<file path="config.mk">
export PLATFORM = asap7
export DESIGN_NAME = present80_enc_core
export DESIGN_NICKNAME = d
export VERILOG_FILES = /design/src/rtl/present_pkg.sv /design/src/rtl/key_schedule.sv /design/src/rtl/present80_enc_core_round.sv /design/src/rtl/present80_enc_core.sv
export SDC_FILE = /design/constraint.sdc
export NUM_CORES = 1
export LEC_CHECK = 0
export ABC_AREA = 1
export BUFFER_PORTS_ARGS = -buffer_cell BUFx3_ASAP7_75t_R
export CAP_MARGIN = 0
export CORE_MARGIN = 2
export CORE_UTILIZATION = 40
export CORNER = BC
export DETAILED_ROUTE_END_ITERATION = 8
export GPL_ROUTABILITY_DRIVEN = 0
export PLACE_DENSITY = 0.57
export SYNTH_ARGS = -nofsm -noshare
export SYNTH_HDL_FRONTEND = slang
export SYNTH_SLANG_ARGS = --single-unit
</file>
<file path="constraint.sdc">
# times in ps, capacitances in fF
create_clock -name clk -period 501 [get_ports clk]
set_clock_uncertainty 15 [all_clocks]
set_input_delay 25.05 -clock clk [delete_from_list [all_inputs] [get_ports clk]]
set_output_delay 25.05 -clock clk [all_outputs]
set_load 2 [all_outputs]
</file>
<file path="src/rtl/present_pkg.sv">
// =============================================================================
// Module      : present_pkg
// Description : Shared widths, S-box table, pLayer mapping and FSM encoding
//               for the PRESENT-80 encryption core.
// Revision    : 1.0 - initial release
// =============================================================================
`default_nettype none

package present_pkg;

    localparam int BLOCK_W = 64;
    localparam int KEY_W   = 80;
    localparam int RC_W    = 5;

    // Nibble x of this constant is S(x): C 5 6 B 9 0 A D 3 E F 8 4 7 1 2
    localparam logic [63:0] SBOX_TABLE = 64'h21748FE3DA09B65C;

    typedef enum logic [1:0] {
        IDLE = 2'd0,
        RUN  = 2'd1,
        DONE = 2'd2
    } state_e;

    function automatic logic [3:0] sbox4(input logic [3:0] x);
        return SBOX_TABLE[4*x +: 4];
    endfunction

    // Destination bit of source bit i in the pLayer
    function automatic int player_pos(input int i);
        return (i == 63) ? 63 : (16 * i) % 63;
    endfunction

endpackage

`default_nettype wire

</file>
<file path="src/rtl/key_schedule.sv">
// =============================================================================
// Module      : key_schedule
// Description : PRESENT-80 key register update: rotate left 61, S-box the
//               top nibble, XOR the round counter into bits 19:15.
// Revision    : 1.0 - initial release
// =============================================================================
`default_nettype none

module key_schedule
    import present_pkg::*;
(
    input  logic [KEY_W-1:0] i_key,
    input  logic [RC_W-1:0]  i_rc,
    output logic [KEY_W-1:0] o_key
);

    logic [KEY_W-1:0] w_rot;

    assign w_rot = {i_key[18:0], i_key[79:19]};
    assign o_key = {sbox4(w_rot[79:76]), w_rot[75:20], w_rot[19:15] ^ i_rc, w_rot[14:0]};

endmodule

`default_nettype wire

</file>
<file path="src/rtl/present80_enc_core_round.sv">
// =============================================================================
// Module      : present_round
// Description : Combinational PRESENT sLayer followed by pLayer on the
//               64-bit state; round-key mixing is done by the caller.
// Revision    : 1.0 - initial release
// =============================================================================
`default_nettype none

module present_round
    import present_pkg::*;
(
    input  logic [BLOCK_W-1:0] i_state,
    output logic [BLOCK_W-1:0] o_state
);

    logic [BLOCK_W-1:0] w_sub;

    generate
        for (genvar gi = 0; gi < BLOCK_W / 4; gi++) begin : g_slayer
            assign w_sub[4*gi +: 4] = sbox4(i_state[4*gi +: 4]);
        end
        for (genvar gb = 0; gb < BLOCK_W; gb++) begin : g_player
            assign o_state[player_pos(gb)] = w_sub[gb];
        end
    endgenerate

endmodule

`default_nettype wire

</file>
<file path="src/rtl/present80_enc_core.sv">
// =============================================================================
// Module      : present80_enc_core
// Description : Iterative PRESENT-80 encryptor, one round per clock, with
//               valid/ready on both sides. Define PRESENT_ABORT_EN to add
//               the abort input.
// Revision    : 1.0 - initial release
// =============================================================================
`default_nettype none

module present80_enc_core
    import present_pkg::*;
#(
    parameter int ROUNDS = 31
) (
    input  logic               clk,
    input  logic               rst_n,
    input  logic               in_valid,
    output logic               in_ready,
    input  logic [BLOCK_W-1:0] pt,
    input  logic [KEY_W-1:0]   key,
    output logic               out_valid,
    input  logic               out_ready,
    output logic [BLOCK_W-1:0] ct
`ifdef PRESENT_ABORT_EN
    ,
    input  logic               abort
`endif
);

    localparam logic [RC_W-1:0] c_last_rc = RC_W'(ROUNDS);
    localparam logic [RC_W-1:0] c_first_rc = RC_W'(1);

    state_e             fsm_q, fsm_d;
    logic [BLOCK_W-1:0] blk_q, blk_d;
    logic [KEY_W-1:0]   rk_q, rk_d;
    logic [RC_W-1:0]    rc_q, rc_d;
    logic [BLOCK_W-1:0] ct_q, ct_d;
    logic               out_valid_q, out_valid_d;

    logic [BLOCK_W-1:0] w_round_in;
    logic [BLOCK_W-1:0] w_round_out;
    logic [KEY_W-1:0]   w_key_next;

    assign w_round_in = blk_q ^ rk_q[KEY_W-1:KEY_W-BLOCK_W];

    present_round u_round (
        .i_state (w_round_in),
        .o_state (w_round_out)
    );

    key_schedule u_key_schedule (
        .i_key (rk_q),
        .i_rc  (rc_q),
        .o_key (w_key_next)
    );

    always_comb begin
        fsm_d       = fsm_q;
        blk_d       = blk_q;
        rk_d        = rk_q;
        rc_d        = rc_q;
        ct_d        = ct_q;
        out_valid_d = out_valid_q;

        case (fsm_q)
            IDLE: begin
                if (in_valid) begin
                    blk_d = pt;
                    rk_d  = key;
                    rc_d  = c_first_rc;
                    fsm_d = RUN;
                end
            end
            RUN: begin
                blk_d = w_round_out;
                rk_d  = w_key_next;
                rc_d  = rc_q + c_first_rc;
                // Final whitening uses the key produced on this same edge
                if (rc_q == c_last_rc) begin
                    rc_d        = c_first_rc;
                    ct_d        = w_round_out ^ w_key_next[KEY_W-1:KEY_W-BLOCK_W];
                    out_valid_d = 1'b1;
                    fsm_d       = DONE;
                end
            end
            DONE: begin
                if (out_ready) begin
                    out_valid_d = 1'b0;
                    fsm_d       = IDLE;
                end
            end
            default: begin
                fsm_d       = IDLE;
                out_valid_d = 1'b0;
            end
        endcase

`ifdef PRESENT_ABORT_EN
        if (abort && (fsm_q != IDLE)) begin
            fsm_d       = IDLE;
            blk_d       = blk_q;
            rk_d        = rk_q;
            rc_d        = c_first_rc;
            ct_d        = ct_q;
            out_valid_d = 1'b0;
        end
`endif
    end

    always_ff @(posedge clk or negedge rst_n) begin
        if (!rst_n) begin
            fsm_q       <= IDLE;
            blk_q       <= '0;
            rk_q        <= '0;
            rc_q        <= c_first_rc;
            ct_q        <= '0;
            out_valid_q <= 1'b0;
        end else begin
            fsm_q       <= fsm_d;
            blk_q       <= blk_d;
            rk_q        <= rk_d;
            rc_q        <= rc_d;
            ct_q        <= ct_d;
            out_valid_q <= out_valid_d;
        end
    end

    assign in_ready  = (fsm_q == IDLE);
    assign out_valid = out_valid_q;
    assign ct        = ct_q;

endmodule

`default_nettype wire

</file>
After elaboration in Yosys (flattened, before gate mapping)
Cells that the tools add are included.
Widths: inputs -> output; s select.

cells by class
  bitwise operators = 4
  $mul = 0
  magnitude comparators = 0
  reduce and logical (&&, ||, !) cells = 6
  div/mod/pow operators = 0
  shift operators = 17
  $add $sub $neg = 1
  muxes and demuxes = 14
  eq/ne operators = 6

operators by type and width
  kind                     count
  $shiftx 64x7->4 const A  17
  $pmux 80 s2              1
  $pmux 64 s2              1
  $xor 64x64->64           2
  $mux 80                  1
  $mux 64                  1
  $mux 5                   2
  $pmux 5 s2               1
  $mux 2                   3
  $ne 2x2->1 const B       3
  $pmux 2 s3               1
  $reduce_and 3->1         2
  $add 5x1->5 const B      1
  $eq 5x5->1 const B       1
  $xor 5x5->5              1
  $reduce_and 2->1         2
  $pmux 1 s3               1
  $eq 2x1->1 const B       1
  $eq 2x2->1 const B       1
  $logic_not 2->1          1
  $mux 1                   2
  $reduce_bool 2->1        1
  $not 1->1                1

storage, ports and cells
  ROM bits = 0
  output and inout port bits = 66
  register bits after elaboration = 216
  memories kept = 0
  bits in latches = 0
  bits in writable memories = 0

Longest topological paths before layout
Gate-level depths: netlist of run 1.

  word-level depth = 3
  depth in mapped cells = 9
  gate-level depth less buffers = 8

Hierarchy
Synthesis of run 1 repeated with hierarchy kept, for this count alone.

second synthesis, totals
  cell total of the unflattened synthesis = 1868
  area, all modules = 251.782 µm²

modules (own cells, without submodules)
  module              sequential area each (µm²)  cells each  times used  area an instance (µm²)
  present80_enc_core  81.881                      1392        1           202.910
  present_round       0.000                       375         1           39.935
  key_schedule        0.000                       101         1           8.938

Worst setup path before layout of run 1
Ideal clock, no wire load.

  kind = reg2reg
  from = reg rc_q[1]
  to = reg ct_q[6] (netlist: ct[6])
  clock period less this slack = 214.0 ps
  arrival = 184.0 ps
  path buffers = 2
  stages on the path, launching flop included = 10
  setup time = 15.0 ps
  path slack = 287.0 ps
  cells stage by stage = DFFASRHQNx1 -> NOR2x1 -> AND2x2 -> NAND2x2 -> NOR2x2 -> NAND2x2 -> INVx2 -> BUFx6f -> BUFx6f -> AOI21x1

between the ends
  word-level cells in the longest chain between the ends = 2

ends and longest elaborated chain
  element                            RTL line                   RTL
  start, declared                    present80_enc_core.sv:36   logic [RC_W-1:0] rc_q, rc_d;
  start signal, assigned             present80_enc_core.sv:115  rc_q <= c_first_rc;
  start signal, assigned             present80_enc_core.sv:122  rc_q <= rc_d;
  $eq 5x5->1                         present80_enc_core.sv:79   if (rc_q == c_last_rc) begin
  $reduce_and 2->1 (no source line)  n/a
  end signal, assigned               present80_enc_core.sv:123  ct_q <= ct_d;
  end, declared                      present80_enc_core.sv:37   logic [BLOCK_W-1:0] ct_q, ct_d;

No other way between the ends.
A chain may end at the register's enable or synchronous reset.

Worst setup path in the final report of run 1
  from = reg fsm_q[0]
  to = reg rk_q[66]

between the ends
  word-level cells in the longest chain between the ends = 3
  elaborated cells between the ends (all ways) = 6

ends and longest elaborated chain
  element                                                           RTL line                   RTL
  start, declared                                                   present80_enc_core.sv:33   state_e fsm_q, fsm_d;
  start signal, assigned                                            present80_enc_core.sv:119  fsm_q <= fsm_d;
  $eq 2x1->1 or $logic_not 2->1 (tied branches)                     present80_enc_core.sv:65   case (fsm_q)
  $reduce_bool 2->1 (no source line) or $ne 2x2->1 (tied branches)  n/a
  $reduce_and 2->1 (no source line)                                 n/a
  end signal, assigned                                              present80_enc_core.sv:121  rk_q <= rk_d;
  end, declared                                                     present80_enc_core.sv:35   logic [KEY_W-1:0] rk_q, rk_d;

Several ways; a longest one is shown, not always the timed one.

==> results of run 1 <==
## critical path, delay by kind of cell (launching register included)
family                 cells  cell delay [ps]
AOI/OAI and AO/OA          4              112
buffers and inverters      5              178
DFF                        1               56
## stage by stage
| step | cells | util [%] | area (sq um) |
|---|---|---|---|
| 2_1_floorplan | 2111 | - | 255 |
| 3_3_place_gp | 2438 | 45.2 | 275 |
| 3_5_place_dp | 2438 | 45.2 | 275 |
| 4_1_cts | 2948 | 52.1 | 316 |
| 5_1_grt | 2952 | 52.1 | 317 |
| 6_report | 2952 | 52.1 | 317 |
## cell families after synthesis
kind of cell | Yosys count | share of synthesized area [%]
AOI/OAI and AO/OA | 697 | 29.9
xor gates and xnor gates | 159 | 10.4
buffers and inverters | 246 | 5.52
DFF | 216 | 33.3
other | 1 | 0.0178
and+or+nand+nor | 577 | 21.0
## state kept, by name, summed over array words and instances, names as in the netlist
name,flops
out_valid,1
ct,64
blk_q,64
fsm_q,2
rk_q,80
rc_q,5
## synth_stat cells, types with 2 or more instances
cell,number,area share (%)
NOR2x2,2,0.12
BUFx6f,2,0.12
OAI21x1,224,11
AOI21x1,113,5.4
INVx2,2,0.047
NOR2x1,193,6.9
AND2x2,41,1.5
OR3x1,2,0.071
OA21x2,100,4.1
AO21x1,232,8.2
AO22x1,8,0.43
OA211x2,6,0.28
NAND2x1,256,9.1
AND3x1,54,1.9
BUFx2,71,2.1
INVx1,160,2.8
BUFx3,10,0.36
OAI22x1,9,0.53
XOR2x2,94,6.1
NAND3x1,11,0.72
OR2x2,15,0.53
DFFASRHQNx1,216,33
NAND2x2,3,0.18
AO32x1,4,0.19
XNOR2x2,65,4.2
## worst min path at each step
stage	end	slack (ps)	cells after the start	startpoint
global placement	fsm_q[0]	25	2	in_valid
detailed placement	fsm_q[0]	25	2	in_valid
global route	rk_q[14]	0.7	6	key[14]
CTS	blk_q[13]	0.0006	7	pt[13]
floorplan	rc_q[0]	-16	0	rst_n
finish	rk_q[14]	2	6	key[14]
## cell type report
class	instances	area, sq um
clock buffers	23	5.58
clock inverters	2	0.496
fillers	3395	291
inverters	162	7.14
multi-input cells	1433	151
flip-flops and latches	216	81.9
well taps	182	5.31
tie cells	216	9.45
repair buffers	718	56.1
## routing by layer
metal,vias to the layer above,share of wire (%),GRT usage [%]
M4,157,8.3,1.94
M3,1212,50,22.0
M2,11600,39,24.5
M5,0,2.9,1.69
M1,7759,-,-
M7,-,0,0
M6,0,0,0
==> results.py, run 1 <==
metrics = {
    "clock_tree": {
        "clk_latency_ps": 67,
        "cts-resized-gates": 0,
        "numCtsBuffers": 15,
        "htree_levels": 1,
        "cts_tree": "done",
        "cts.reportedPaths.clkPinSlew_ps": 18,
        "clock-root-buffer": "BUFx8",
        "cts_setup_buffers": 0,
        "hold_buffers": 485,
        "cts_max_path_buffers": 3,
        "clock-sinks": 216,
    },
    "floorplan": {
        "core_area_sq_um": 608,
        "start_util_pct": 40.5,
        "fp-row-count": 91,
        "die-width_um": 28.8,
        "ios": 214,
        "die_y_um": 28.8,
        "die-area_sq_um": 830,
    },
    "routing": {
        "dr.pass1.iters": 4,
        "vias": 20700,
        "wirelength_mm": 7.32,
        "ant_nets": 0,
        "wl_m4_um": 609,
        "vias_per_cell": 7.01,
        "m3_length_mm": 3.65,
        "post_drt_wl_per_cell_um": 2.48,
        "wl_m2_mm": 2.85,
        "dr.first_iter.drc_count": 464,
        "remaining_drc_errors": 0,
    },
    "synth": {
        "netlist_area_sq_um": 246,
        "synthDistinctLibCells": 28,
        "ys_async_sr_fraction_pct": 100,
        "syn_area_per_cell_sq_um": 0.130,
        "synth_seq_area_share_pct": 33.3,
        "syn_inst": 1896,
        "synth-main-ff-cell": "DFFASRHQNx1",
        "ys_warn_count": 1,
        "synth-seq-cells": 216,
    },
    "place": {
        "portBuffers": 213,
        "place_ws_ps": 145,
        "dp_hpwl_mm": 5.52,
    },
    "worst_setup_path": {
        "startpoint": "fsm_q[0]",
        "start_kind": "register",
        "crit_arrival_ps": 433,
        "reg2reg_to": "rk_q[66]",
        "cp_slowest_stage_delay_ps": 63,
        "critPathMaxFanout": 40,
        "cp-end-kind": "register",
        "slowest_stage": "OA21x2",
        "path_cells": "INVx2 -> OA21x2 -> INVx1 -> BUFx6f -> AO21x1 -> AO21x1 -> BUFx2 -> OA21x2 -> BUFx2",
        "timing.reg2reg.setup_slack_ps": 112,
        "critical_path_class": "reg -> reg",
        "worst_r2r_startpoint": "fsm_q[0]",
        "reg2reg_depth": 9,
        "crit_end": "rk_q[66]",
        "critPathRequiredTime_ps": 544,
    },
    "job": {
        "max_cap_violations": 0,
    },
    "timing": {
        "drv_slew": 0,
        "hold_viol_final": 0,
        "period_minus_slack_ps": 389,
        "final.setup.tns_ps": 0,
        "whs_ps": 2.01,
        "slew_headroom_pct": 19.5,
        "worstMarginPinSlew_ps": 258,
        "finalSetupViolCount": 0,
        "post-route-period-util_pct": 77.7,
        "timing.final.ws_setup_ps": 112,
        "max_freq_mhz": 2570,
        "rsz0062_at_grt": "false",
    },
    "final_layout": {
        "syn2layout_area_growth_pct": 28.7,
        "n_antenna_cell": 0,
        "mostFrequentLayoutCells": "492 x BUFx2, 256 x NAND2x1, 232 x AO21x1",
        "layout_commonest_cell": "BUFx2",
        "fin_nets": 2910,
        "drive_gt1_share_pct": 38.7,
    },
    "global_route": {
        "grt_usage_pct": 10.4,
        "grt_pass1_wl_mm": 10.9,
        "overflow": 0,
        "grt_max_degree": 91,
        "grt_pass1_vias": 18800,
    },
    "hold_path": {
        "hp-class": "in -> reg",
    },
    "status": {
        "status": "complete, no violations",
    },
}
Power of run 1 is not shown: default switching activity piles up to over one toggle a cycle in this logic, so the estimate is an artifact.
==> run 2: changes to the inputs <==
--- a/config.mk
+++ b/config.mk
@@ -5,7 +5,7 @@
 export SDC_FILE = /design/constraint.sdc
 export NUM_CORES = 1
 export LEC_CHECK = 0
-export ABC_AREA = 1
+export ABC_AREA = 0
 export BUFFER_PORTS_ARGS = -buffer_cell BUFx3_ASAP7_75t_R
 export CAP_MARGIN = 0
 export CORE_MARGIN = 2
@@ -13,7 +13,7 @@
 export CORNER = BC
 export DETAILED_ROUTE_END_ITERATION = 8
 export GPL_ROUTABILITY_DRIVEN = 0
-export PLACE_DENSITY = 0.57
+export PLACE_DENSITY = 0.6
 export SYNTH_ARGS = -nofsm -noshare
 export SYNTH_HDL_FRONTEND = slang
 export SYNTH_SLANG_ARGS = --single-unit
==> constraint.sdc (replaced) <==
# times in ps, capacitances in fF
create_clock -name clk -period 330 [get_ports clk]
set_clock_uncertainty 15 [all_clocks]
set_input_delay 16.5 -clock clk [delete_from_list [all_inputs] [get_ports clk]]
set_output_delay 16.5 -clock clk [all_outputs]
set_load 2 [all_outputs]
==> results.py, run 2 <==
metrics = {
    "status": {
        "status": "complete, but fails checks",
        "violations": "hold timing, setup timing",
    },
    "final_layout": {
        "n_antenna_cell": 0,
        "drive_gt1_share_pct": 56.0,
        "fin_nets": 2488,
        "syn2layout_area_growth_pct": 34.7,
        "mostFrequentLayoutCells": "522 x BUFx2, 228 x BUFx3, 216 x DFFASRHQNx1, 216 x TIEHIx1, 148 x INVx1",
        "largest_reg_flops": 80,
        "largest-register": "rk_q",
        "layout_commonest_cell": "BUFx2",
    },
    "clock_tree": {
        "clock-sinks": 216,
        "cts_tree": "done",
        "cts_setup_buffers": 0,
        "cts.reportedPaths.clkPinSlew_ps": 20,
        "clk_latency_ps": 67,
        "htree_levels": 1,
        "numCtsBuffers": 14,
        "clock-root-buffer": "BUFx8",
        "cts_max_path_buffers": 3,
    },
    "synth": {
        "synth-seq-cells": 216,
        "ys_warn_count": 1,
        "syn_area_per_cell_sq_um": 0.146,
        "yosysMostFrequentCell": "DFFASRHQNx1",
        "ys_async_sr_fraction_pct": 100,
        "netlist_area_sq_um": 209,
        "synth-main-ff-cell": "DFFASRHQNx1",
        "synth_top_area_share_pct": 39.2,
        "syn_inst": 1433,
        "synth_common_cells": "216 x DFFASRHQNx1, 148 x INVx1, 143 x XNOR2x2, 124 x NAND2x1, 112 x AO21x1",
        "synthDistinctLibCells": 34,
        "yosys.area.top_type": "DFFASRHQNx1",
        "synth_seq_area_share_pct": 39.2,
        "synthTopCellsByArea": "DFFASRHQNx1 39%, XNOR2x2 11%, XOR2x2 6.1%",
    },
    "timing": {
        "max_freq_mhz": 2920,
        "hold_viol_final": 2,
        "slew_headroom_pct": 13.0,
        "timing.final.ws_setup_ps": -11.9,
        "period_minus_slack_ps": 342,
        "worstMarginPinSlew_ps": 278,
        "rsz0062_at_grt": "false",
        "finalSetupViolCount": 4,
        "drv_slew": 0,
        "whs_ps": -0.776,
        "post-route-period-util_pct": 104,
    },
    "routing": {
        "ant_nets": 0,
        "dr.first_iter.drc_count": 422,
        "post_drt_wl_per_cell_um": 2.60,
        "vias": 17900,
        "remaining_drc_errors": 0,
        "dr.pass1.iters": 6,
        "vias_per_cell": 7.11,
        "wirelength_mm": 6.53,
    },
    "global_route": {
        "overflow": 0,
        "grt_pass1_vias": 15400,
        "grt_usage_pct": 10.4,
        "grt_max_degree": 106,
        "grt_pass1_wl_mm": 9.44,
    },
    "worst_setup_path": {
        "critical_path_class": "reg -> reg",
        "crit_arrival_ps": 375,
        "critPathRequiredTime_ps": 363,
        "cp-end-kind": "register",
        "critPathMaxFanout": 72,
        "start_kind": "register",
    },
    "floorplan": {
        "die-width_um": 26.8,
        "core_area_sq_um": 517,
        "die-area_sq_um": 721,
        "die_y_um": 26.8,
        "fp-row-count": 84,
        "start_util_pct": 40.4,
        "ios": 214,
    },
    "job": {
        "max_cap_violations": 0,
    },
    "place": {
        "portBuffers": 213,
        "dp_hpwl_mm": 4.79,
    },
    "hold_path": {
        "hp-class": "in -> reg",
    },
}
## run 2: cell type report
type / instances / area [sq um]
tap: 168 / 4.90
tie: 216 / 9.45
timing repair buffer: 757 / 59.4
multi-input combinational: 987 / 114
inverter: 148 / 6.47
clock buffer: 19 / 4.93
sequential: 216 / 81.9
clock inverter: 3 / 0.248
fill: 2779 / 236
## run 2: worst paths after layout
check                      startpoint         to  slack (ps)  cells past startpoint
setup / recovery             fsm_q[0]   rk_q[46]         -12                      7
setup reg to reg             fsm_q[0]   rk_q[46]         -12                      7
max in group asynchronous       rst_n     ct[49]         171                      6
min in group asynchronous       rst_n    rc_q[0]          10                      6
hold / removal                key[25]   rk_q[25]        -0.8                      7
hold reg to reg             blk_q[45]  blk_q[45]          25                      1
## run 2: routing by layer
layer  vias up  part of all wire, %  track usage (%)  wire, um
M1        6462                    -                -         -
M2        9993                   36             24.0      2380
M3        1240                   49             21.5      3190
M4         161                   11             3.14       742
M5           4                  3.2             1.88       209
M6           2                    0                0         0
M7           -                0.031                0         2
## run 2: through the flow
step | setup WS, ps | util [%] | std cells | setup TNS (ps) | cell area, sq um
2_1_floorplan | 106 | - | 1648 | 0 | 218
6_report | -11.9 | 54.4 | 2514 | -35.6 | 281
5_1_grt | 2.73 | 54.4 | 2514 | 0 | 281
4_1_cts | 40.3 | 52.8 | 2396 | 0 | 273
3_3_place_gp | 66.2 | 46.1 | 1972 | 0 | 238
3_5_place_dp | 62.7 | 46.1 | 1972 | 0 | 238
## run 2: logic make-up after synthesis
logic type	Yosys count	share of synthesized area, %
and+or+nand+nor	267	11.5
AOI/OAI and AO/OA	498	26.0
other	1	0.0209
buffers and inverters	229	6.24
DFF	216	39.2
xor gates and xnor gates	222	17.0
## run 2: critical path, stage by stage (launching register included)
cell	delay, ps
DFFASRHQNx1	43
INVx1	40
NAND2x2	27
BUFx6f	27
OA211x2	59
BUFx2	16
AOI21x1	9
BUFx2	16
## run 2: timing repair
item | CTS | global route
resized for setup | 0 | 0
hold buffers | 402 | 118
endpoints found under the hold margin | 212 | 42
Power of run 2 is left out for the same reason.
==> run 3: changes to the inputs <==
--- a/config.mk
+++ b/config.mk
@@ -13,7 +13,9 @@
 export CORNER = BC
 export DETAILED_ROUTE_END_ITERATION = 8
 export GPL_ROUTABILITY_DRIVEN = 0
-export PLACE_DENSITY = 0.6
+export PLACE_DENSITY = 0.59
 export SYNTH_ARGS = -nofsm -noshare
 export SYNTH_HDL_FRONTEND = slang
+export SYNTH_HIERARCHICAL = 1
+export SYNTH_MINIMUM_KEEP_SIZE = 0
 export SYNTH_SLANG_ARGS = --single-unit
==> results.py, run 3 <==
metrics = {
    "global_route": {
        "grt_usage_pct": 9.88,
        "grt_pass1_vias": 16300,
        "overflow": 0,
        "grt_pass1_wl_mm": 9.52,
        "grt_max_degree": 92,
        "m3_usage_pct": 20.2,
        "gr-usage-m4_pct": 2.40,
        "use_m2_pct": 23.3,
        "grt-busiest-layer": "M2",
    },
    "synth": {
        "ys_warn_count": 34,
        "synth_common_cells": "228 x NAND2x1, 216 x DFFASRHQNx1, 214 x OA21x2, 199 x INVx1, 169 x AND3x1",
        "synth_top_area_share_pct": 36.4,
        "ys_async_sr_fraction_pct": 100,
        "netlist_area_sq_um": 225,
        "syn_area_per_cell_sq_um": 0.128,
        "yosysMostFrequentCell": "NAND2x1",
        "synth-seq-cells": 216,
        "synthDistinctLibCells": 29,
        "synth_seq_area_share_pct": 36.4,
        "syn_inst": 1761,
        "synth-main-ff-cell": "DFFASRHQNx1",
        "yosys.area.top_type": "DFFASRHQNx1",
        "synthTopCellsByArea": "DFFASRHQNx1 36%, OA21x2 9.7%, XOR2x2 9.5%",
    },
    "timing": {
        "drv_slew": 0,
        "timing.final.ws_setup_ps": 19.1,
        "worstMarginPinSlew_ps": 250,
        "rsz0062_at_grt": "false",
        "final.setup.tns_ps": 0,
        "slew_headroom_pct": 21.8,
        "period_minus_slack_ps": 311,
        "finalSetupViolCount": 0,
        "hold_viol_final": 0,
        "max_freq_mhz": 3220,
        "post-route-period-util_pct": 94.2,
        "whs_ps": 1.91,
    },
    "worst_setup_path": {
        "critPathTopFamily": "buffers and inverters",
        "path_cells": "INVx3 -> BUFx6f -> AND3x1 -> AO21x1 -> BUFx2 -> OA21x2 -> BUFx2",
        "critical_path_class": "reg -> reg",
        "critPathRequiredTime_ps": 364,
        "reg2reg_depth": 7,
        "reg2reg_to": "rk_q[23]",
        "crit_buf_inv": 4,
        "crit_arrival_ps": 345,
        "slowest_stage": "DFFASRHQNx1",
        "crit_top_cell": "BUFx2",
        "timing.reg2reg.setup_slack_ps": 19,
        "critPathMaxFanout": 91,
        "cp_slowest_stage_delay_ps": 54,
        "worst_r2r_startpoint": "fsm_q[0]",
        "start_kind": "register",
        "cp-end-kind": "register",
    },
    "routing": {
        "ant_nets": 0,
        "vias": 19100,
        "wirelength_mm": 6.62,
        "post_drt_wl_per_cell_um": 2.37,
        "dr.first_iter.drc_count": 497,
        "remaining_drc_errors": 0,
        "vias_per_cell": 6.85,
        "dr.pass1.iters": 4,
    },
    "final_layout": {
        "fill_cells": 3085,
        "multi_input_area_sq_um": 118,
        "fin_nets": 2758,
        "seqCellArea_sq_um": 81.9,
        "drive_gt1_share_pct": 49.6,
        "mostFrequentLayoutCells": "560 x BUFx2, 228 x BUFx3, 227 x NAND2x1",
        "syn2layout_area_growth_pct": 30.2,
        "layout_commonest_cell": "BUFx2",
        "largest_reg_flops": 80,
        "largest-register": "rk_q",
        "n_antenna_cell": 0,
    },
    "place": {
        "dp_hpwl_mm": 4.90,
        "portBuffers": 213,
        "place_ws_ps": 69.7,
    },
    "floorplan": {
        "fp-row-count": 87,
        "start_util_pct": 40.5,
        "ios": 214,
        "die_y_um": 27.7,
        "die-area_sq_um": 768,
        "die-width_um": 27.7,
        "core_area_sq_um": 556,
    },
    "clock_tree": {
        "htree_levels": 1,
        "cts_tree": "done",
        "cts_max_path_buffers": 3,
        "numCtsBuffers": 14,
        "clock-root-buffer": "BUFx8",
        "clk_latency_ps": 65,
        "cts.reportedPaths.clkPinSlew_ps": 13,
        "cts_setup_buffers": 0,
        "clock-sinks": 216,
    },
    "hold_path": {
        "hold_depth": 6,
        "hp-class": "in -> reg",
        "worstHoldEndpoint": "rk_q[77]",
        "hold_start": "key[77]",
    },
    "status": {
        "status": "complete, no violations",
    },
    "job": {
        "max_cap_violations": 0,
    },
}
run 3: tightest hold or removal path: cells and delay by family:
family          cells  cell delay, ps
compound gates      2              30
buf+inv             4              47
run 3: logic make-up after synthesis:
kind of cell,Yosys count,synth area share (%)
buf+inv,403,11.1
xor+xnor,168,12.0
simple gates,564,22.5
compound gates,409,18.0
other cells,1,0.0195
flops,216,36.4
run 3: how the worst max path moves through the flow:
stage | depth (start not counted) | endpoint | start | slack, ps
6_report | 7 | rk_q[23] | fsm_q[0] | 19
5_1_grt | 7 | rk_q[23] | fsm_q[0] | 26
4_1_cts | 5 | ct[40] | rc_q[0] | 64
3_5_place_dp | 5 | ct[60] | rc_q[0] | 70
3_3_place_gp | 5 | ct[60] | rc_q[0] | 71
2_1_floorplan | 6 | ct[40] | rk_q[48] | 115
run 3: what timing repair did:
| item | in CTS | in global routing |
|---|---|---|
| resized for setup | 0 | 0 |
| hold buffers | 448 | 110 |
| hold endpoints to repair | 279 | 36 |
run 3: layout make-up:
class / count / share of cell area, %
inverters: 221 / 3.53
multi-input cells: 1141 / 40.4
flip-flops and latches: 216 / 28.0
well taps: 174 / 1.73
clock buffers: 19 / 1.68
repair buffers: 800 / 21.4
clock inverters: 3 / 0.0747
tie cells: 216 / 3.23
run 3: per-layer routing:
layer	routed length (um)	part of all wire, %	vias up
M7	0	0	-
M6	0	0	0
M5	249	3.8	0
M4	733	11	141
M3	3230	49	1262
M2	2410	36	10500
M1	-	-	7172
run 3: metrics by stage:
step / instance area [sq um] / utilization (%) / cells
2_1_floorplan: 234 / - / 1976
3_3_place_gp: 247 / 44.4 / 2210
3_5_place_dp: 247 / 44.4 / 2210
4_1_cts: 285 / 51.2 / 2680
5_1_grt: 293 / 52.7 / 2790
6_report: 293 / 52.7 / 2790
Power of run 3 is left out for the same reason.
